--- src/rtl/fuzzy_pkg.sv ---
// ============================================================================
// Module      : fuzzy_pkg
// Description : Shared types, constants and Q15 helpers for the fuzzy
//               inference sequencer and its divider.
// Revision    : 1.0 - initial release
// ============================================================================
`default_nettype none

package fuzzy_pkg;

    localparam int N_TERMS_DEF = 3;
    localparam int N_RULES_DEF = 9;
    localparam int TIDX_W_DEF  = $clog2(N_TERMS_DEF);
    localparam int DIV_QBITS   = 9;

    // Rule table entry layout for the default term count (MSB first).
    typedef struct packed {
        logic                  en;
        logic [TIDX_W_DEF-1:0] ia;
        logic [TIDX_W_DEF-1:0] ib;
        logic signed [7:0]     cons;
    } rule_t;

    typedef enum logic [1:0] {
        S_IDLE = 2'd0,
        S_EVAL = 2'd1,
        S_DIV  = 2'd2,
        S_DONE = 2'd3
    } seq_state_e;

    // Minimum of two Q1.15 degrees; a negative result is clamped to zero so
    // firing strengths are never negative.
    function automatic logic [15:0] q15_min(input logic [15:0] a, input logic [15:0] b);
        logic signed [15:0] sa;
        logic signed [15:0] sb;
        logic signed [15:0] m;
        sa = a;
        sb = b;
        m  = (sa < sb) ? sa : sb;
        return m[15] ? 16'd0 : m;
    endfunction

    // Saturate a signed value into the int8 range.
    function automatic logic signed [7:0] sat_s8(input logic signed [15:0] v);
        if (v > 16'sd127)
            return 8'sd127;
        else if (v < -16'sd128)
            return -8'sd128;
        else
            return v[7:0];
    endfunction

endpackage

`default_nettype wire

--- src/rtl/fuzzy_seq_divider.sv ---
// ============================================================================
// Module      : fuzzy_seq_divider
// Description : Restoring divider, one quotient bit per cycle, QBITS cycles.
//               The caller guarantees dividend < divisor * 2**QBITS.
//               o_done is high during the last iteration cycle and
//               o_quotient carries the final quotient in that cycle.
// Revision    : 1.0 - initial release
// ============================================================================
`default_nettype none

module fuzzy_seq_divider
    import fuzzy_pkg::*;
#(
    parameter int QBITS = DIV_QBITS
) (
    input  logic             clk,
    input  logic             rst,
    input  logic             i_start,
    input  logic [31:0]      i_dividend,
    input  logic [23:0]      i_divisor,
    output logic             o_done,
    output logic [QBITS-1:0] o_quotient
);

    localparam int DW    = 24 + QBITS;
    localparam int CNT_W = $clog2(QBITS);

    logic [DW-1:0]    r_rem;
    logic [DW-1:0]    r_dsh;
    logic [QBITS-1:0] r_q;
    logic [CNT_W-1:0] r_cnt;
    logic             r_active;

    logic             w_ge;
    logic [QBITS-1:0] w_q_nx;

    assign w_ge       = (r_rem >= r_dsh);
    assign w_q_nx     = {r_q[QBITS-2:0], w_ge};
    assign o_done     = r_active && (r_cnt == CNT_W'(QBITS - 1));
    assign o_quotient = w_q_nx;

    // Subtract the shifted divisor when it fits, then shift it down one bit.
    always_ff @(posedge clk) begin
        if (rst) begin
            r_rem    <= '0;
            r_dsh    <= '0;
            r_q      <= '0;
            r_cnt    <= '0;
            r_active <= 1'b0;
        end else if (i_start) begin
            r_rem    <= DW'(i_dividend);
            r_dsh    <= DW'({i_divisor, {(QBITS-1){1'b0}}});
            r_q      <= '0;
            r_cnt    <= '0;
            r_active <= 1'b1;
        end else if (r_active) begin
            if (w_ge)
                r_rem <= r_rem - r_dsh;
            r_dsh <= r_dsh >> 1;
            r_q   <= w_q_nx;
            r_cnt <= r_cnt + CNT_W'(1);
            if (o_done)
                r_active <= 1'b0;
        end
    end

endmodule

`default_nettype wire

--- src/rtl/fuzzy_rule_seq.sv ---
// ============================================================================
// Module      : fuzzy_rule_seq
// Description : Fuzzy inference sequencer. Captures one sample of Q1.15
//               membership degrees, walks the rule table one rule per cycle
//               (strength = min of two antecedents), accumulates weighted
//               consequents and divides to an int8 crisp output.
//               Optional macro FUZZY_SEQ_ROUND_EN: round half away from zero
//               instead of truncating toward zero.
// Revision    : 1.0 - initial release
// ============================================================================
`default_nettype none

module fuzzy_rule_seq
    import fuzzy_pkg::*;
#(
    parameter int N_TERMS = N_TERMS_DEF,
    parameter int N_RULES = N_RULES_DEF,
    localparam int TIDX_W = $clog2(N_TERMS),
    localparam int IDX_W  = $clog2(N_RULES),
    localparam int RULE_W = 1 + 2*TIDX_W + 8
) (
    input  logic                 clk,
    input  logic                 rst,
    input  logic                 in_valid,
    output logic                 in_ready,
    input  logic [16*N_TERMS-1:0] mu_a,
    input  logic [16*N_TERMS-1:0] mu_b,
    output logic                 out_valid,
    input  logic                 out_ready,
    output logic [7:0]           out_s8,
    output logic                 out_nofire,
    output logic                 busy,
    input  logic                 cfg_we,
    input  logic [IDX_W-1:0]     cfg_addr,
    input  logic [RULE_W-1:0]    cfg_data,
    output logic                 cfg_err
);

    seq_state_e          r_state;
    logic [RULE_W-1:0]   r_table [N_RULES];
    logic [16*N_TERMS-1:0] r_mu_a;
    logic [16*N_TERMS-1:0] r_mu_b;
    logic [IDX_W-1:0]    r_idx;
    logic [23:0]         r_sum_w;
    logic signed [31:0]  r_sum_ws;
    logic                r_neg;
    logic                r_out_valid;
    logic signed [7:0]   r_out_s8;
    logic                r_nofire;
    logic                r_cfg_err;

    logic [RULE_W-1:0]   w_rule;
    logic                w_en;
    logic [TIDX_W-1:0]   w_ia;
    logic [TIDX_W-1:0]   w_ib;
    logic signed [7:0]   w_cons;
    logic [15:0]         w_deg_a;
    logic [15:0]         w_deg_b;
    logic                w_ia_ok;
    logic                w_ib_ok;
    logic [15:0]         w_w;
    logic signed [31:0]  w_prod;
    logic [23:0]         w_sum_w_nx;
    logic signed [31:0]  w_sum_ws_nx;
    logic [31:0]         w_mag;
    logic [31:0]         w_dividend;
    logic                w_last;
    logic                w_div_start;
    logic                w_div_done;
    logic [DIV_QBITS-1:0] w_q;
    logic signed [15:0]  w_q_s;

    assign in_ready   = (r_state == S_IDLE) && !cfg_we;
    assign busy       = (r_state != S_IDLE);
    assign out_valid  = r_out_valid;
    assign out_s8     = r_out_s8;
    assign out_nofire = r_nofire;
    assign cfg_err    = r_cfg_err;

    assign w_rule = r_table[r_idx];
    assign w_en   = w_rule[RULE_W-1];
    assign w_ia   = w_rule[RULE_W-2 -: TIDX_W];
    assign w_ib   = w_rule[8 +: TIDX_W];
    assign w_cons = w_rule[7:0];

    // Select the antecedent degrees; term indices past N_TERMS leave *_ok low.
    always_comb begin
        w_deg_a = '0;
        w_deg_b = '0;
        w_ia_ok = 1'b0;
        w_ib_ok = 1'b0;
        for (int k = 0; k < N_TERMS; k++) begin
            if (w_ia == TIDX_W'(k)) begin
                w_deg_a = r_mu_a[16*k +: 16];
                w_ia_ok = 1'b1;
            end
            if (w_ib == TIDX_W'(k)) begin
                w_deg_b = r_mu_b[16*k +: 16];
                w_ib_ok = 1'b1;
            end
        end
    end

    assign w_w         = (w_en && w_ia_ok && w_ib_ok) ? q15_min(w_deg_a, w_deg_b) : 16'd0;
    assign w_prod      = $signed({16'd0, w_w}) * 32'(w_cons);
    assign w_sum_w_nx  = r_sum_w + 24'(w_w);
    assign w_sum_ws_nx = r_sum_ws + w_prod;
    assign w_mag       = w_sum_ws_nx[31] ? -w_sum_ws_nx : w_sum_ws_nx;
`ifdef FUZZY_SEQ_ROUND_EN
    assign w_dividend  = w_mag + 32'(w_sum_w_nx >> 1);
`else
    assign w_dividend  = w_mag;
`endif
    assign w_last      = (r_idx == IDX_W'(N_RULES - 1));
    // The divider loads the post-update sums on the last EVAL edge so DIV
    // spends exactly DIV_QBITS cycles.
    assign w_div_start = (r_state == S_EVAL) && w_last && (w_sum_w_nx != 24'd0);
    assign w_q_s       = r_neg ? -$signed({7'd0, w_q}) : $signed({7'd0, w_q});

    fuzzy_seq_divider #(
        .QBITS (DIV_QBITS)
    ) u_div (
        .clk        (clk),
        .rst        (rst),
        .i_start    (w_div_start),
        .i_dividend (w_dividend),
        .i_divisor  (w_sum_w_nx),
        .o_done     (w_div_done),
        .o_quotient (w_q)
    );

    // Rule table writes are accepted only in IDLE and in range; others pulse cfg_err.
    always_ff @(posedge clk) begin
        if (rst) begin
            for (int i = 0; i < N_RULES; i++)
                r_table[i] <= '0;
            r_cfg_err <= 1'b0;
        end else begin
            r_cfg_err <= 1'b0;
            if (cfg_we) begin
                if ((r_state == S_IDLE) && (int'(cfg_addr) < N_RULES))
                    r_table[cfg_addr] <= cfg_data;
                else
                    r_cfg_err <= 1'b1;
            end
        end
    end

    // Main sequencer: capture, rule walk, divide, hold result until accepted.
    always_ff @(posedge clk) begin
        if (rst) begin
            r_state     <= S_IDLE;
            r_mu_a      <= '0;
            r_mu_b      <= '0;
            r_idx       <= '0;
            r_sum_w     <= '0;
            r_sum_ws    <= '0;
            r_neg       <= 1'b0;
            r_out_valid <= 1'b0;
            r_out_s8    <= '0;
            r_nofire    <= 1'b0;
        end else begin
            case (r_state)
                S_IDLE: begin
                    if (in_valid && !cfg_we) begin
                        r_mu_a   <= mu_a;
                        r_mu_b   <= mu_b;
                        r_sum_w  <= '0;
                        r_sum_ws <= '0;
                        r_idx    <= '0;
                        r_state  <= S_EVAL;
                    end
                end
                S_EVAL: begin
                    r_sum_w  <= w_sum_w_nx;
                    r_sum_ws <= w_sum_ws_nx;
                    r_idx    <= r_idx + IDX_W'(1);
                    if (w_last) begin
                        r_idx <= '0;
                        r_neg <= w_sum_ws_nx[31];
                        if (w_sum_w_nx == 24'd0) begin
                            r_out_s8    <= '0;
                            r_nofire    <= 1'b1;
                            r_out_valid <= 1'b1;
                            r_state     <= S_DONE;
                        end else begin
                            r_state <= S_DIV;
                        end
                    end
                end
                S_DIV: begin
                    if (w_div_done) begin
                        r_out_s8    <= sat_s8(w_q_s);
                        r_nofire    <= 1'b0;
                        r_out_valid <= 1'b1;
                        r_state     <= S_DONE;
                    end
                end
                S_DONE: begin
                    if (out_ready) begin
                        r_out_valid <= 1'b0;
                        r_state     <= S_IDLE;
                    end
                end
                default: r_state <= S_IDLE;
            endcase
        end
    end

endmodule

`default_nettype wire

--- config.mk ---
export PLATFORM = ihp-sg13g2
export DESIGN_NAME = fuzzy_rule_seq
export DESIGN_NICKNAME = d
export VERILOG_FILES = /design/src/rtl/fuzzy_pkg.sv /design/src/rtl/fuzzy_seq_divider.sv /design/src/rtl/fuzzy_rule_seq.sv
export SDC_FILE = /design/constraint.sdc
export NUM_CORES = 1
export LEC_CHECK = 0
export ABC_AREA = 1
export BUFFER_PORTS_ARGS = -buffer_cell sg13g2_buf_2
export CAP_MARGIN = 20
export CORE_ASPECT_RATIO = 1.5
export CORE_UTILIZATION = 57
export DETAILED_ROUTE_END_ITERATION = 10
export HOLD_SLACK_MARGIN = 0.02
export PLACE_DENSITY = 0.86
export SLEW_MARGIN = 30
export SYNTH_ARGS = -nofsm -noshare
export SYNTH_HDL_FRONTEND = slang
export SYNTH_HIERARCHICAL = 1
export SYNTH_SLANG_ARGS = --single-unit
--- constraint.sdc ---
create_clock -name clk -period 11.3 [get_ports clk]
set_input_delay 1.13 -clock clk [delete_from_list [all_inputs] [get_ports clk]]
set_output_delay 1.13 -clock clk [all_outputs]
set_load 0.01 [all_outputs]
* Word level (Yosys, flattened, before mapping) *
Memory sizes are Yosys's and may differ from the RTL's. A register that Yosys moved wholly into a read port is not among the register bits.
Cells that the tools add are included.

operators by class
  $add $sub $neg = 7
  multiply operators = 1
  $lt $le $gt $ge = 5
  eq/ne operators = 14
  muxes and demuxes = 63
  bitwise operators = 1
  reductions and logical operators = 31

operators by type and width
  cell                   count
  $mux W32               7
  $mux W16               8
  $pmux W32 S2           1
  $pmux W24 S2           1
  $mux W8                5
  $ge A33 B32 Y1         1
  $sub A33 B32 Y33       1
  $add A32 B24 Y32       1
  $neg A32 Y32           1
  $mux W15               2
  $add A24 B15 Y24       1
  $logic_not A24 Y1      1
  $mul A16 B8 Y24        1
  $mux W24               1
  $reduce_bool A24 Y1    1
  $mux W1                23
  $mux W4                5
  $gt A16 B8 Y1 const B  1
  $lt A16 B16 Y1         1
  $lt A16 B8 Y1 const B  1
  $neg A9 Y16            1
  $pmux W8 S2            1
  $mux W13               1
  $reduce_or A13 Y1      1
  22 further kinds       54

storage, ports and cells
  bits in registers = 248
  bits in writable memories = 117
  input bits = 118
  output and inout bits = 13
  memories kept = 1

memory list
  memory   words  bits a word  rd ports  clocked after Yosys merged registers in  write ports  RTL line              text
  r_table  9      13           1         1                                        9            fuzzy_rule_seq.sv:40  logic [RULE_W-1:0] r_table [N_RULES];

* Depth between registers and ports, before layout *
Gate-level depths: netlist (run 1).

  depth after elaboration = 13
  depth in mapped cells = 77

* Cells and area by module *
Netlist (run 1), hierarchy kept.

modules (own cells, without submodules)
  module             instances  cells each  area each (µm²)
  fuzzy_rule_seq     1          3086        39059.8
  fuzzy_seq_divider  1          737         9510.9

* Worst setup path after synthesis (run 1) *
No wires, ideal clock.

  path kind = register to register
  start = register (tool-made name)
  end = register u_div.r_rem[19]
  library setup time = 126 ps
  arrival time = 5060 ps
  required time = 11174 ps
  path slack = 6114 ps
  stages on the path, launching flop included = 65
  buffers on the path = 9
  period minus slack after synthesis = 5186 ps
  cell sequence = dfrbpq_1 > buf_8 > inv_8 > nand2_2 > nor3_2 > buf_8 > nand2_2 > nand2_1 > nor2b_2 > buf_8 > nor2_2 > buf_4 > nand2_1 > nor2b_2 > nand2_1 > nand2_1 > nor2_1 > nand2_1 > [... 29 more ...] > nand2_2 > nand2_1 > nand2_2 > nand2_1 > nand2_1 > nand3_1 > nand2_1 > a21o_1 > xor2_1 > buf_4 > inv_2 > buf_2 > nor2_1 > xnor2_1 > inv_1 > o21ai_1 > nand2_1 > a21oi_1

RTL lines
  item                  RTL line                 text
  to (signal assigned)  fuzzy_seq_divider.sv:51  r_rem <= DW'(i_dividend);
  to (signal assigned)  fuzzy_seq_divider.sv:58  r_rem <= r_rem - r_dsh;
  to (decl)             fuzzy_seq_divider.sv:28  logic [DW-1:0] r_rem;

==> reports/results.ini, run 1 <==
[synthesis]
synthTopCellsByCount=nand2_1, o21ai_1, inv_1
synth_cells=3823
yosysWarnings=6
synthFlopType=dfrbpq_1
synth_cell_types=37
yosysMostFrequentCell=nand2_1
synth_top_area_share_pct=37.2
seq_area_frac_synth_pct=37.2
synth_top_area_cell=dfrbpq_1
syn_area_per_cell_um2=12.7
synth_area_mm2=0.0486
ys_top_cells_by_area=dfrbpq_1, nand2_1, o21ai_1
synth_seq_cells=369

[finish]
n_antenna_cell=0
fin_area_mm2=0.0546
ff_latch_area_mm2=0.0181
fin_nets=4515
syn_to_final_growth_pct=12.5
layout.cells.non_filler=4398
drive_gt1_share_pct=9.30
n_fill_cell=4429
multi_input_area_mm2=0.0262

[critical_path]
critPathRequiredTime_ns=11.45
crit_arrival_ns=7.63
crit_path_max_fanout=8
cp_common_cell=nand2_1
slowest_stage=nor2_1
critPathBufInv=8
cpPeakStageDelay_ns=0.34
cp_top_family=simple AND/OR/NAND/NOR gates
crit_type=reg2reg
worstSetupStartpointType=register
endpoint_kind=register

[drt]
drt_iter0_drc=1860
antenna_violating_nets_post_route=0
metal3WireLength_um=36200
drt-total-wl_um=98900
vias=25700
vias_per_cell=5.85
drc=0
metal2_length_um=53800
dr.pass1.iters=7
wl_per_cell_um=22.5
wl_metal4_um=8800

[global_route]
grt_start_max_net_pins=9
busiest_layer=Metal2
grt_pass1_wl_um=155000
metal2_usage_pct=32.3
metal4_usage_pct=0.907
grt-ovfl-total=0
grt_pass1_vias=23900
antenna_found_initial=2
grt_util_metal3_pct=15.8
track_usage_pct=11.9

[pwr]
power_frac_seq_pct=45.7
max-vdd-ir-drop_uv=4160
p_total_mw=4.28
pwr-share-clk_pct=26.7
intPower_mw=3.06
powerDensity_mw_per_mm2=78.3
pwr-share-comb_pct=27.6
p_sw_mw=1.22
netSwitchingFraction_pct=28.6
p_leak_nw=2140

[placement]
dp_hpwl_um=80400
dp_cells=4339
place_congestion=0.563
preCtsSetupSlack_ns=4.03
port_buffers=130
place_area_mm2=0.0520

[timing]
tightest_slew_ns=0.530
fin_worst_skew_ns=0.00992
period_minus_slack_ns=7.48
setup_ws_ns=3.82
grt_setup_unrepaired=false
finalSetupTns_ns=0
fmax_mhz=134
finalCritPeriodShare_pct=66.2
drv_fanout=0
setup_violations=0
finalHoldViolCount=0
slew_headroom_pct=78.9
drv_slew=0

[clock_tree]
insertion_delay_ns=0.28
cts.sink_count=369
root_buffer=buf_16
clk_pin_slew_ns=0.03
tritoncts=built
clk_path_buf_depth=3
post-cts-setup-buffer-count=0
htree_levels=3
cts_buffers=56
holdBufCountCts=0
cts_resized=0

[floorplan]
die_x_um=273
taps=0
die_y_um=393
dieArea_mm2=0.107
io-pin-count=131
num_rows=94
core_mm2=0.0846
initial_core_util_pct=57.4

[min_path]
hold_path_class=reg2reg

[status]
run_status=finished clean

[job]
maxCapViolations=0

## layout make-up
| type | instances | share of cell area [%] |
|---|---|---|
| clock buffers | 58 | 4.81 |
| clock inverters | 1 | 0.00996 |
| inverters | 400 | 4.15 |
| multi-input cells | 2854 | 48.0 |
| flip-flops and latches | 369 | 33.1 |
| tie cells | 369 | 4.90 |
| repair buffers | 347 | 5.04 |
## through the flow
| step | hold WS, ns | util, % |
|---|---|---|
| final | 0.281 | 64.6 |
| after global routing | 0.294 | 64.6 |
| after floorplan | 0.254 | - |
| after CTS | 0.283 | 64.6 |
| after global placement | 0.270 | 61.5 |
| after detailed placement | 0.272 | 61.5 |
## flip-flops by register name, indices dropped and copies added (netlist names), named ones only
name,flops
out_nofire,1
r_mu_b,48
r_sum_w,24
r_state,2
cfg_err,1
u_div/r_rem,33
r_idx,4
r_sum_ws,32
u_div/r_cnt,4
r_mu_a,48
out_valid,1
u_div/r_active,1
r_neg,1
u_div/r_q,8
out_s8,8
r_table,117
u_div/r_dsh,32
## per-layer routing
metal / up-vias / share of wire (%)
Metal5: - / 0.086
Metal3: 1096 / 37
Metal2: 11400 / 54
Metal4: 10 / 8.9
Metal1: 13300 / -
## final timing paths
path / slack, ns / endpoint / cells past startpoint / from
worst max-delay path: 3.82 / u_div/r_rem[4] / 56 / register
worst min-delay path: 0.28 / u_div/r_rem[32] / 2 / u_div/r_rem[32]
worst max register to register: 3.82 / u_div/r_rem[4] / 56 / register
worst min register to register: 0.28 / u_div/r_rem[32] / 2 / u_div/r_rem[32]
## kinds of logic (layout without fill, tap and decap cells)
logic type,Yosys count,after routing,synth area share [%]
AOI/OAI and AO/OA,798,798,15.5
xor gates and xnor gates,301,301,9.00
buffers and inverters,598,806,8.76
DFF,369,369,37.2
other,2,369,0.0299
and+or+nand+nor,1755,1755,29.5
## layout by cell type (no fill, tap or decap), types with 9 or more instances in the layout
cell      netlist  final
nand2_1       764    764
o21ai_1       389    389
inv_1         381    382
nor2_1        378    378
dfrbpq_1      369    369
tiehi           2    369
a21oi_1       339    339
buf_1         145    217
nand3_1       185    185
xnor2_1       178    178
buf_2          15    130
xor2_1        123    123
nand2_2       116    116
nand2b_1       77     77
nor2b_1        70     70
buf_16          2     58
nor2_2         52     52
nor3_1         31     31
and2_1         24     24
a221oi_1       22     22
a21o_1         22     22
a22oi_1        20     20
nor2b_2        18     18
inv_2           9      9
nand4_1         9      9
## worst reg2reg max path: cells and delay by family, from the launching register on
kind	cells	stage delay, ns
buffers and inverters	8	1.45
xor gates and xnor gates	2	0.30
and+or+nand+nor	32	3.56
AOI/OAI and AO/OA	14	1.82
DFF	1	0.24
## power by group through the flow
stage / Sequential [mW] / Clock (mW) / Combinational [mW]
after floorplan: 1.95 / 0 / 0.962
after global placement: 1.97 / 0 / 1.13
after detailed placement: 1.97 / 0 / 1.16
after CTS: 1.96 / 1.14 / 1.16
final: 1.96 / 1.14 / 1.18
after global routing: 1.97 / 1.19 / 1.30
No activity file was read; power rests on OpenSTA's default activity.
==> run 2: changes to the inputs <==
--- a/config.mk
+++ b/config.mk
@@ -9,10 +9,10 @@
 export BUFFER_PORTS_ARGS = -buffer_cell sg13g2_buf_2
 export CAP_MARGIN = 20
 export CORE_ASPECT_RATIO = 1.5
-export CORE_UTILIZATION = 57
+export CORE_UTILIZATION = 56
 export DETAILED_ROUTE_END_ITERATION = 10
 export HOLD_SLACK_MARGIN = 0.02
-export PLACE_DENSITY = 0.86
+export PLACE_DENSITY = 0.88
 export SLEW_MARGIN = 30
 export SYNTH_ARGS = -nofsm -noshare
 export SYNTH_HDL_FRONTEND = slang
==> constraint.sdc (replaced) <==
create_clock -name clk -period 6.55 [get_ports clk]
set_input_delay 0.655 -clock clk [delete_from_list [all_inputs] [get_ports clk]]
set_output_delay 0.655 -clock clk [all_outputs]
set_load 0.01 [all_outputs]
==> run 2 against run 1 <==
Against the previous run:
- power rose by 81%
- clock power rose by 72%
- global-route usage barely moved
- critical path type unchanged
- non-clock buffer count rose by 173
- largest cell class unchanged
- clock skew barely moved
- flip-flop and latch count did not move
- clock-buffer cell count did not move
==> reports/results.ini, run 2 (same netlist as run 1, synthesis figures left out) <==
[placement]
place_congestion=0.569  ; +1.0%
dp_hpwl_um=81700  ; +1.6%
port_buffers=130  ; unchanged
dp_cells=4365  ; +0.60%

[clock_tree]
htree_levels=3  ; unchanged
cts_buffers=56  ; unchanged
tritoncts=built
clk_pin_slew_ns=0.03  ; about the same
holdBufCountCts=0  ; unchanged
insertion_delay_ns=0.28  ; about the same
cts.sink_count=369  ; unchanged
root_buffer=buf_16
clk_path_buf_depth=3  ; unchanged

[drt]
antenna_violating_nets_post_route=0  ; unchanged
dr.pass1.iters=5  ; -2
vias=27100  ; +5.2%
wl_per_cell_um=22.8  ; +1.5%
drc=0  ; unchanged
metal2_length_um=56100  ; +4.3%
wl_metal4_um=11600  ; +31%
vias_per_cell=5.92  ; +1.2%
metal3WireLength_um=36600  ; +1.2%
drt_iter0_drc=2016  ; +8.4%
drt-total-wl_um=104000  ; +5.5%

[timing]
period_minus_slack_ns=6.39  ; -1.09 ns
fin_worst_skew_ns=0.00948  ; -0.000448 ns
finalCritPeriodShare_pct=97.5  ; +31 points
finalHoldViolCount=0  ; unchanged
setup_violations=0  ; unchanged
drv_slew=0  ; unchanged
slew_headroom_pct=80.2  ; +1.3 points
finalSetupTns_ns=0  ; unchanged
fmax_mhz=157  ; +17%
drv_fanout=0  ; unchanged
tightest_slew_ns=0.498  ; -0.0319 ns

[floorplan]
dieArea_mm2=0.109  ; +1.6%
core_mm2=0.0862  ; +1.9%
taps=0  ; unchanged
initial_core_util_pct=56.4  ; -1.1 points
die_y_um=396  ; +0.81%
num_rows=95  ; +1.1%
die_x_um=275  ; +0.78%
io-pin-count=131  ; unchanged

[finish]
syn_to_final_growth_pct=16.4
largest_reg_flops=117  ; unchanged
top_regs=r_table: 117 flops, r_mu_a: 48 flops, r_mu_b: 48 flops
n_antenna_cell=0  ; unchanged
final_common_cell=nand2_1
regMostFlops=r_table
utilization_pct=65.6  ; +1.0 points
layout_common_cells=nand2_1, o21ai_1, inv_1, tiehi, dfrbpq_1
fin_nets=4688  ; +3.8%
n_fill_cell=4314  ; -2.6%
layout.cells.non_filler=4571  ; +3.9%
drive_gt1_share_pct=11.6  ; +2.3 points

[global_route]
antenna_found_initial=0  ; -2
grt-ovfl-total=0  ; unchanged
grt_pass1_wl_um=156000  ; +1.1%
grt_pass1_vias=24100  ; +0.93%
track_usage_pct=11.8  ; -0.032 points
grt_start_max_net_pins=9  ; unchanged

[critical_path]
cpPeakStageDelay_ns=0.23  ; -0.11 ns
critPathRequiredTime_ns=6.72  ; -4.73 ns
crit_path_max_fanout=8  ; unchanged
cp_common_cell=buf_1
worstSetupStartpointType=register
slowest_stage=dfrbpq_2
endpoint_kind=register
crit_type=reg2reg
crit_arrival_ns=6.55  ; -1.08 ns

[pwr]
p_leak_nw=2170  ; +1.5%
powerDensity_mw_per_mm2=137  ; +75%
max-vdd-ir-drop_uv=4120  ; -0.96%

[job]
maxCapViolations=0  ; unchanged

[min_path]
hold_path_class=reg2reg

[status]
run_status=finished clean

==> run 2: changes by cell type in the layout (fill, tap and decap cells not counted), sizes merged <==
cell	delta
buf	+173
==> run 2: layout make-up <==
type	instances	area (um^2)	share of cell area [%]
multi-input combinational	2854	26500	46.8
sequential	369	18100	32.0
timing repair buffer	520	4390	7.76
tie	369	2680	4.74
clock buffer	58	2630	4.65
inverter	400	2280	4.04
clock inverter	1	5.44	0.00963
==> run 2: path summary, 6_finish.rpt <==
check,startpoint,endpoint,slack (ns),cells after the start
hold / removal,u_div/r_rem[32],u_div/r_rem[32],0.28,2
hold reg to reg,u_div/r_rem[32],u_div/r_rem[32],0.28,2
setup reg to reg,register,u_div/r_rem[14],0.16,63
setup / recovery,register,u_div/r_rem[14],0.16,63
==> run 2: power breakdown <==
group | internal, mW | switching, mW
Combinational | 0.921 | 1.48
Clock | 1.29 | 0.673
Sequential | 3.30 | 0.0812
Total | 5.50 | 2.24
==> run 2: through the flow <==
| stage | instance area [um^2] | power (mW) | hold WS, ns | setup slack, ns |
|---|---|---|---|---|
| CTS | 54900 | 7.35 | 0.277 | 0.00774 |
| detailed placement | 52200 | 5.39 | 0.270 | -0.0266 |
| global route | 56500 | 8.06 | 0.301 | -0.311 |
| global placement | 52200 | 5.34 | 0.272 | 0.171 |
| floorplan | 51200 | 5.02 | 0.254 | 1.36 |
| finish | 56500 | 7.74 | 0.282 | 0.162 |
==> run 2: metal layers <==
layer / GRT usage, % / part of all wire, %
Metal2: 32.9 / 54
Metal3: 14.9 / 35
Metal4: 1.67 / 11
Metal5: 0 / 0.025
==> run 2: repair_timing <==
action,in CTS,in global routing
pin swaps,0,124
setup endpoints to repair,19,95
setup buffers,2,145
gates resized for setup,3,115
==> run 2: worst max-delay path, delay by kind of cell (launching register included) <==
kind / cells / cell delay (ns)
XOR/XNOR: 8 / 1.24
flip-flops: 1 / 0.23
AND/OR/NAND/NOR: 28 / 2.58
AO/OA/AOI/OAI: 3 / 0.29
buffers and inverters: 24 / 1.96
==> run 3: changes to the inputs <==
--- a/config.mk
+++ b/config.mk
@@ -12,7 +12,8 @@
 export CORE_UTILIZATION = 56
 export DETAILED_ROUTE_END_ITERATION = 10
 export HOLD_SLACK_MARGIN = 0.02
-export PLACE_DENSITY = 0.88
+export PLACE_DENSITY_LB_ADDON = 0.05
+export RECOVER_POWER = 100
 export SLEW_MARGIN = 30
 export SYNTH_ARGS = -nofsm -noshare
 export SYNTH_HDL_FRONTEND = slang
==> run 3 against run 2 <==
Against the previous run:
- sequential share of layout area up 0.35 points
- combinational power down 8%
- worst hold slack worse by 0.0091 ns
- sequential power about the same
- worst setup slack better by 0.082 ns
- global-route usage up 0.14 points
- via count down 6.3%
- clock-buffer cell count unchanged
- die area unchanged
- critical path depth up 4
- routed wire length down 2.8%
- non-clock buffer count down 55
- critical path type unchanged
- largest power group unchanged
- highest routed layer unchanged
==> reports/results.ini, run 3 (same netlist as run 1, synthesis figures left out) <==
[floorplan]
num_rows=95  ; unchanged
initial_core_util_pct=56.4  ; unchanged
io-pin-count=131  ; unchanged
taps=0  ; unchanged
die_x_um=275  ; unchanged
die_y_um=396  ; unchanged
core_mm2=0.0862  ; unchanged
dieArea_mm2=0.109  ; unchanged

[timing]
slew_headroom_pct=81.0  ; +0.88 points
fmax_mhz=159  ; +1.3%
tightest_slew_ns=0.476  ; -0.0221 ns
drv_fanout=0  ; unchanged
period_minus_slack_ns=6.31  ; -0.0824 ns
finalHoldViolCount=0  ; unchanged
whs_ns=0.273  ; -0.00909 ns
setup_violations=0  ; unchanged
setup_ws_ns=0.245  ; +0.0824 ns
fin_worst_skew_ns=0.0176  ; +0.00812 ns
drv_slew=0  ; unchanged
finalCritPeriodShare_pct=96.3  ; -1.3 points

[finish]
fin_nets=4633  ; -1.2%
regMostFlops=r_table
n_antenna_cell=0  ; unchanged
syn_to_final_growth_pct=15.1
drive_gt1_share_pct=10.7  ; -0.92 points
layout_common_cells=nand2_1, o21ai_1, inv_1, tiehi, dfrbpq_1
utilization_pct=64.9  ; -0.72 points
largest_reg_flops=117  ; unchanged
top_regs=r_table: 117 flops, r_mu_a: 48 flops, r_mu_b: 48 flops
final_common_cell=nand2_1
fin_area_mm2=0.0559  ; -1.1%

[critical_path]
cp-endpoint=u_div/r_rem[30]
rr_worst_depth=67  ; +6.3%
reg2reg_to=u_div/r_rem[30]
critPathBufInv=11  ; -54%
cp_top_family=simple AND/OR/NAND/NOR gates
cp_num_cells=67  ; +6.3%
crit_arrival_ns=6.48  ; -0.07 ns
cp_common_cell=nand2_1
crit_path_max_fanout=8  ; unchanged
worstSetupStartpointType=register
critPathRequiredTime_ns=6.72  ; about the same
r2r_slack_ns=0.24  ; +0.08 ns
endpoint_kind=register
cpPeakStageDelay_ns=0.23  ; about the same
slowest_stage=dfrbpq_2
crit_type=reg2reg

[drt]
dr.pass1.iters=5  ; unchanged
metal2_length_um=57000  ; +1.6%
vias_per_cell=5.62  ; -5.1%
antenna_violating_nets_post_route=0  ; unchanged
wl_metal4_um=5690  ; -51%
drt_iter0_drc=1527  ; -24%
wl_per_cell_um=22.5  ; -1.6%
drc=0  ; unchanged
metal3WireLength_um=38700  ; +5.7%
drt-total-wl_um=101000  ; -2.8%
vias=25400  ; -6.3%

[job]
maxCapViolations=0  ; unchanged

[placement]
place_congestion=0.557  ; -2.2%
preCtsSetupSlack_ns=-0.148  ; -0.122 ns
dp_hpwl_um=82500  ; +1.0%
port_buffers=130  ; unchanged
place_area_mm2=0.0522  ; about the same

[status]
run_status=finished clean

[clock_tree]
tritoncts=built
insertion_delay_ns=0.29  ; about the same
holdBufCountCts=0  ; unchanged
clk_pin_slew_ns=0.02  ; about the same
cts_buffers=56  ; unchanged
htree_levels=3  ; unchanged
clk_path_buf_depth=3  ; unchanged
root_buffer=buf_16
cts.sink_count=369  ; unchanged

[global_route]
grt_pass1_wl_um=156000  ; -0.25%
grt-ovfl-total=0  ; unchanged
grt_start_max_net_pins=9  ; unchanged
antenna_found_initial=1  ; +1
track_usage_pct=12.0  ; +0.14 points
grt_pass1_vias=24000  ; -0.42%

[min_path]
hold_depth=2  ; unchanged
hold_path_class=reg2reg

[pwr]
powerDensity_mw_per_mm2=135  ; -1.4%
p_leak_nw=2100  ; -3.2%
max-vdd-ir-drop_uv=8630  ; +110%

==> run 3: cell count changes in the layout (fill, tap and decap cells not counted), moves of 4 or more <==
| cell | delta |
|---|---|
| buf_2 | -18 |
| a21oi_2 | -4 |
| a21oi_1 | +4 |
| buf_4 | -5 |
| buf_1 | -30 |
| nor2_1 | +6 |
| nor2_2 | -6 |
| inv_1 | +4 |
==> run 3: area by class of cell <==
class | count | area, um^2
Clock buffer | 58 | 2630
Clock inverter | 1 | 5.44
Fill cell | 4863 | 30300
Inverter | 400 | 2270
Multi-Input combinational cell | 2854 | 26400
Sequential cell | 369 | 18100
Tie cell | 369 | 2680
Timing Repair Buffer | 465 | 3860
==> run 3: through the flow <==
stage	setup TNS [ns]	power [mW]	std cells
after floorplan	0	5.02	4190
after global placement	-0.0939	5.40	4365
after detailed placement	-1.28	5.42	4365
after CTS	0	7.40	4424
after global routing	-3.74	7.89	4516
final	0	7.55	4516
==> run 3: per-layer routing <==
| layer | global-route usage, % | vias up | part of all wire, % |
|---|---|---|---|
| Metal5 | 0 | - | 0.046 |
| Metal4 | 0.487 | 4 | 5.6 |
| Metal3 | 16.7 | 699 | 38 |
| Metal2 | 32.5 | 11200 | 56 |
| Metal1 | - | 13500 | - |
==> run 3: what timing repair did <==
item | CTS | global route
setup endpoints to repair | 19 | 94
pin swaps | 0 | 84
setup buffers | 0 | 92
gates resized for setup | 2 | 68
endpoints found under the hold margin | 0 | 0
==> run 3: worst min-delay path by stage <==
stage	start	to
2_1_floorplan	u_div/r_rem[32]	u_div/r_rem[32]
3_3_place_gp	u_div/r_rem[32]	u_div/r_rem[32]
3_5_place_dp	u_div/r_rem[32]	u_div/r_rem[32]
4_1_cts	u_div/r_rem[32]	u_div/r_rem[32]
5_1_grt	u_div/r_rem[32]	u_div/r_rem[32]
6_report	u_div/r_rem[32]	u_div/r_rem[32]
==> run 3: tightest hold or removal path, stage by stage, from the launching register on <==
cell and delay [ns]:
dfrbpq_1 0.17, nand2_1 0.04, a21oi_1 0.03
==> run 3: power breakdown <==
part / switching, mW / internal (mW)
Combinational: 1.39 / 0.805
Sequential: 0.0771 / 3.30
Clock: 0.690 / 1.29
Total: 2.16 / 5.39
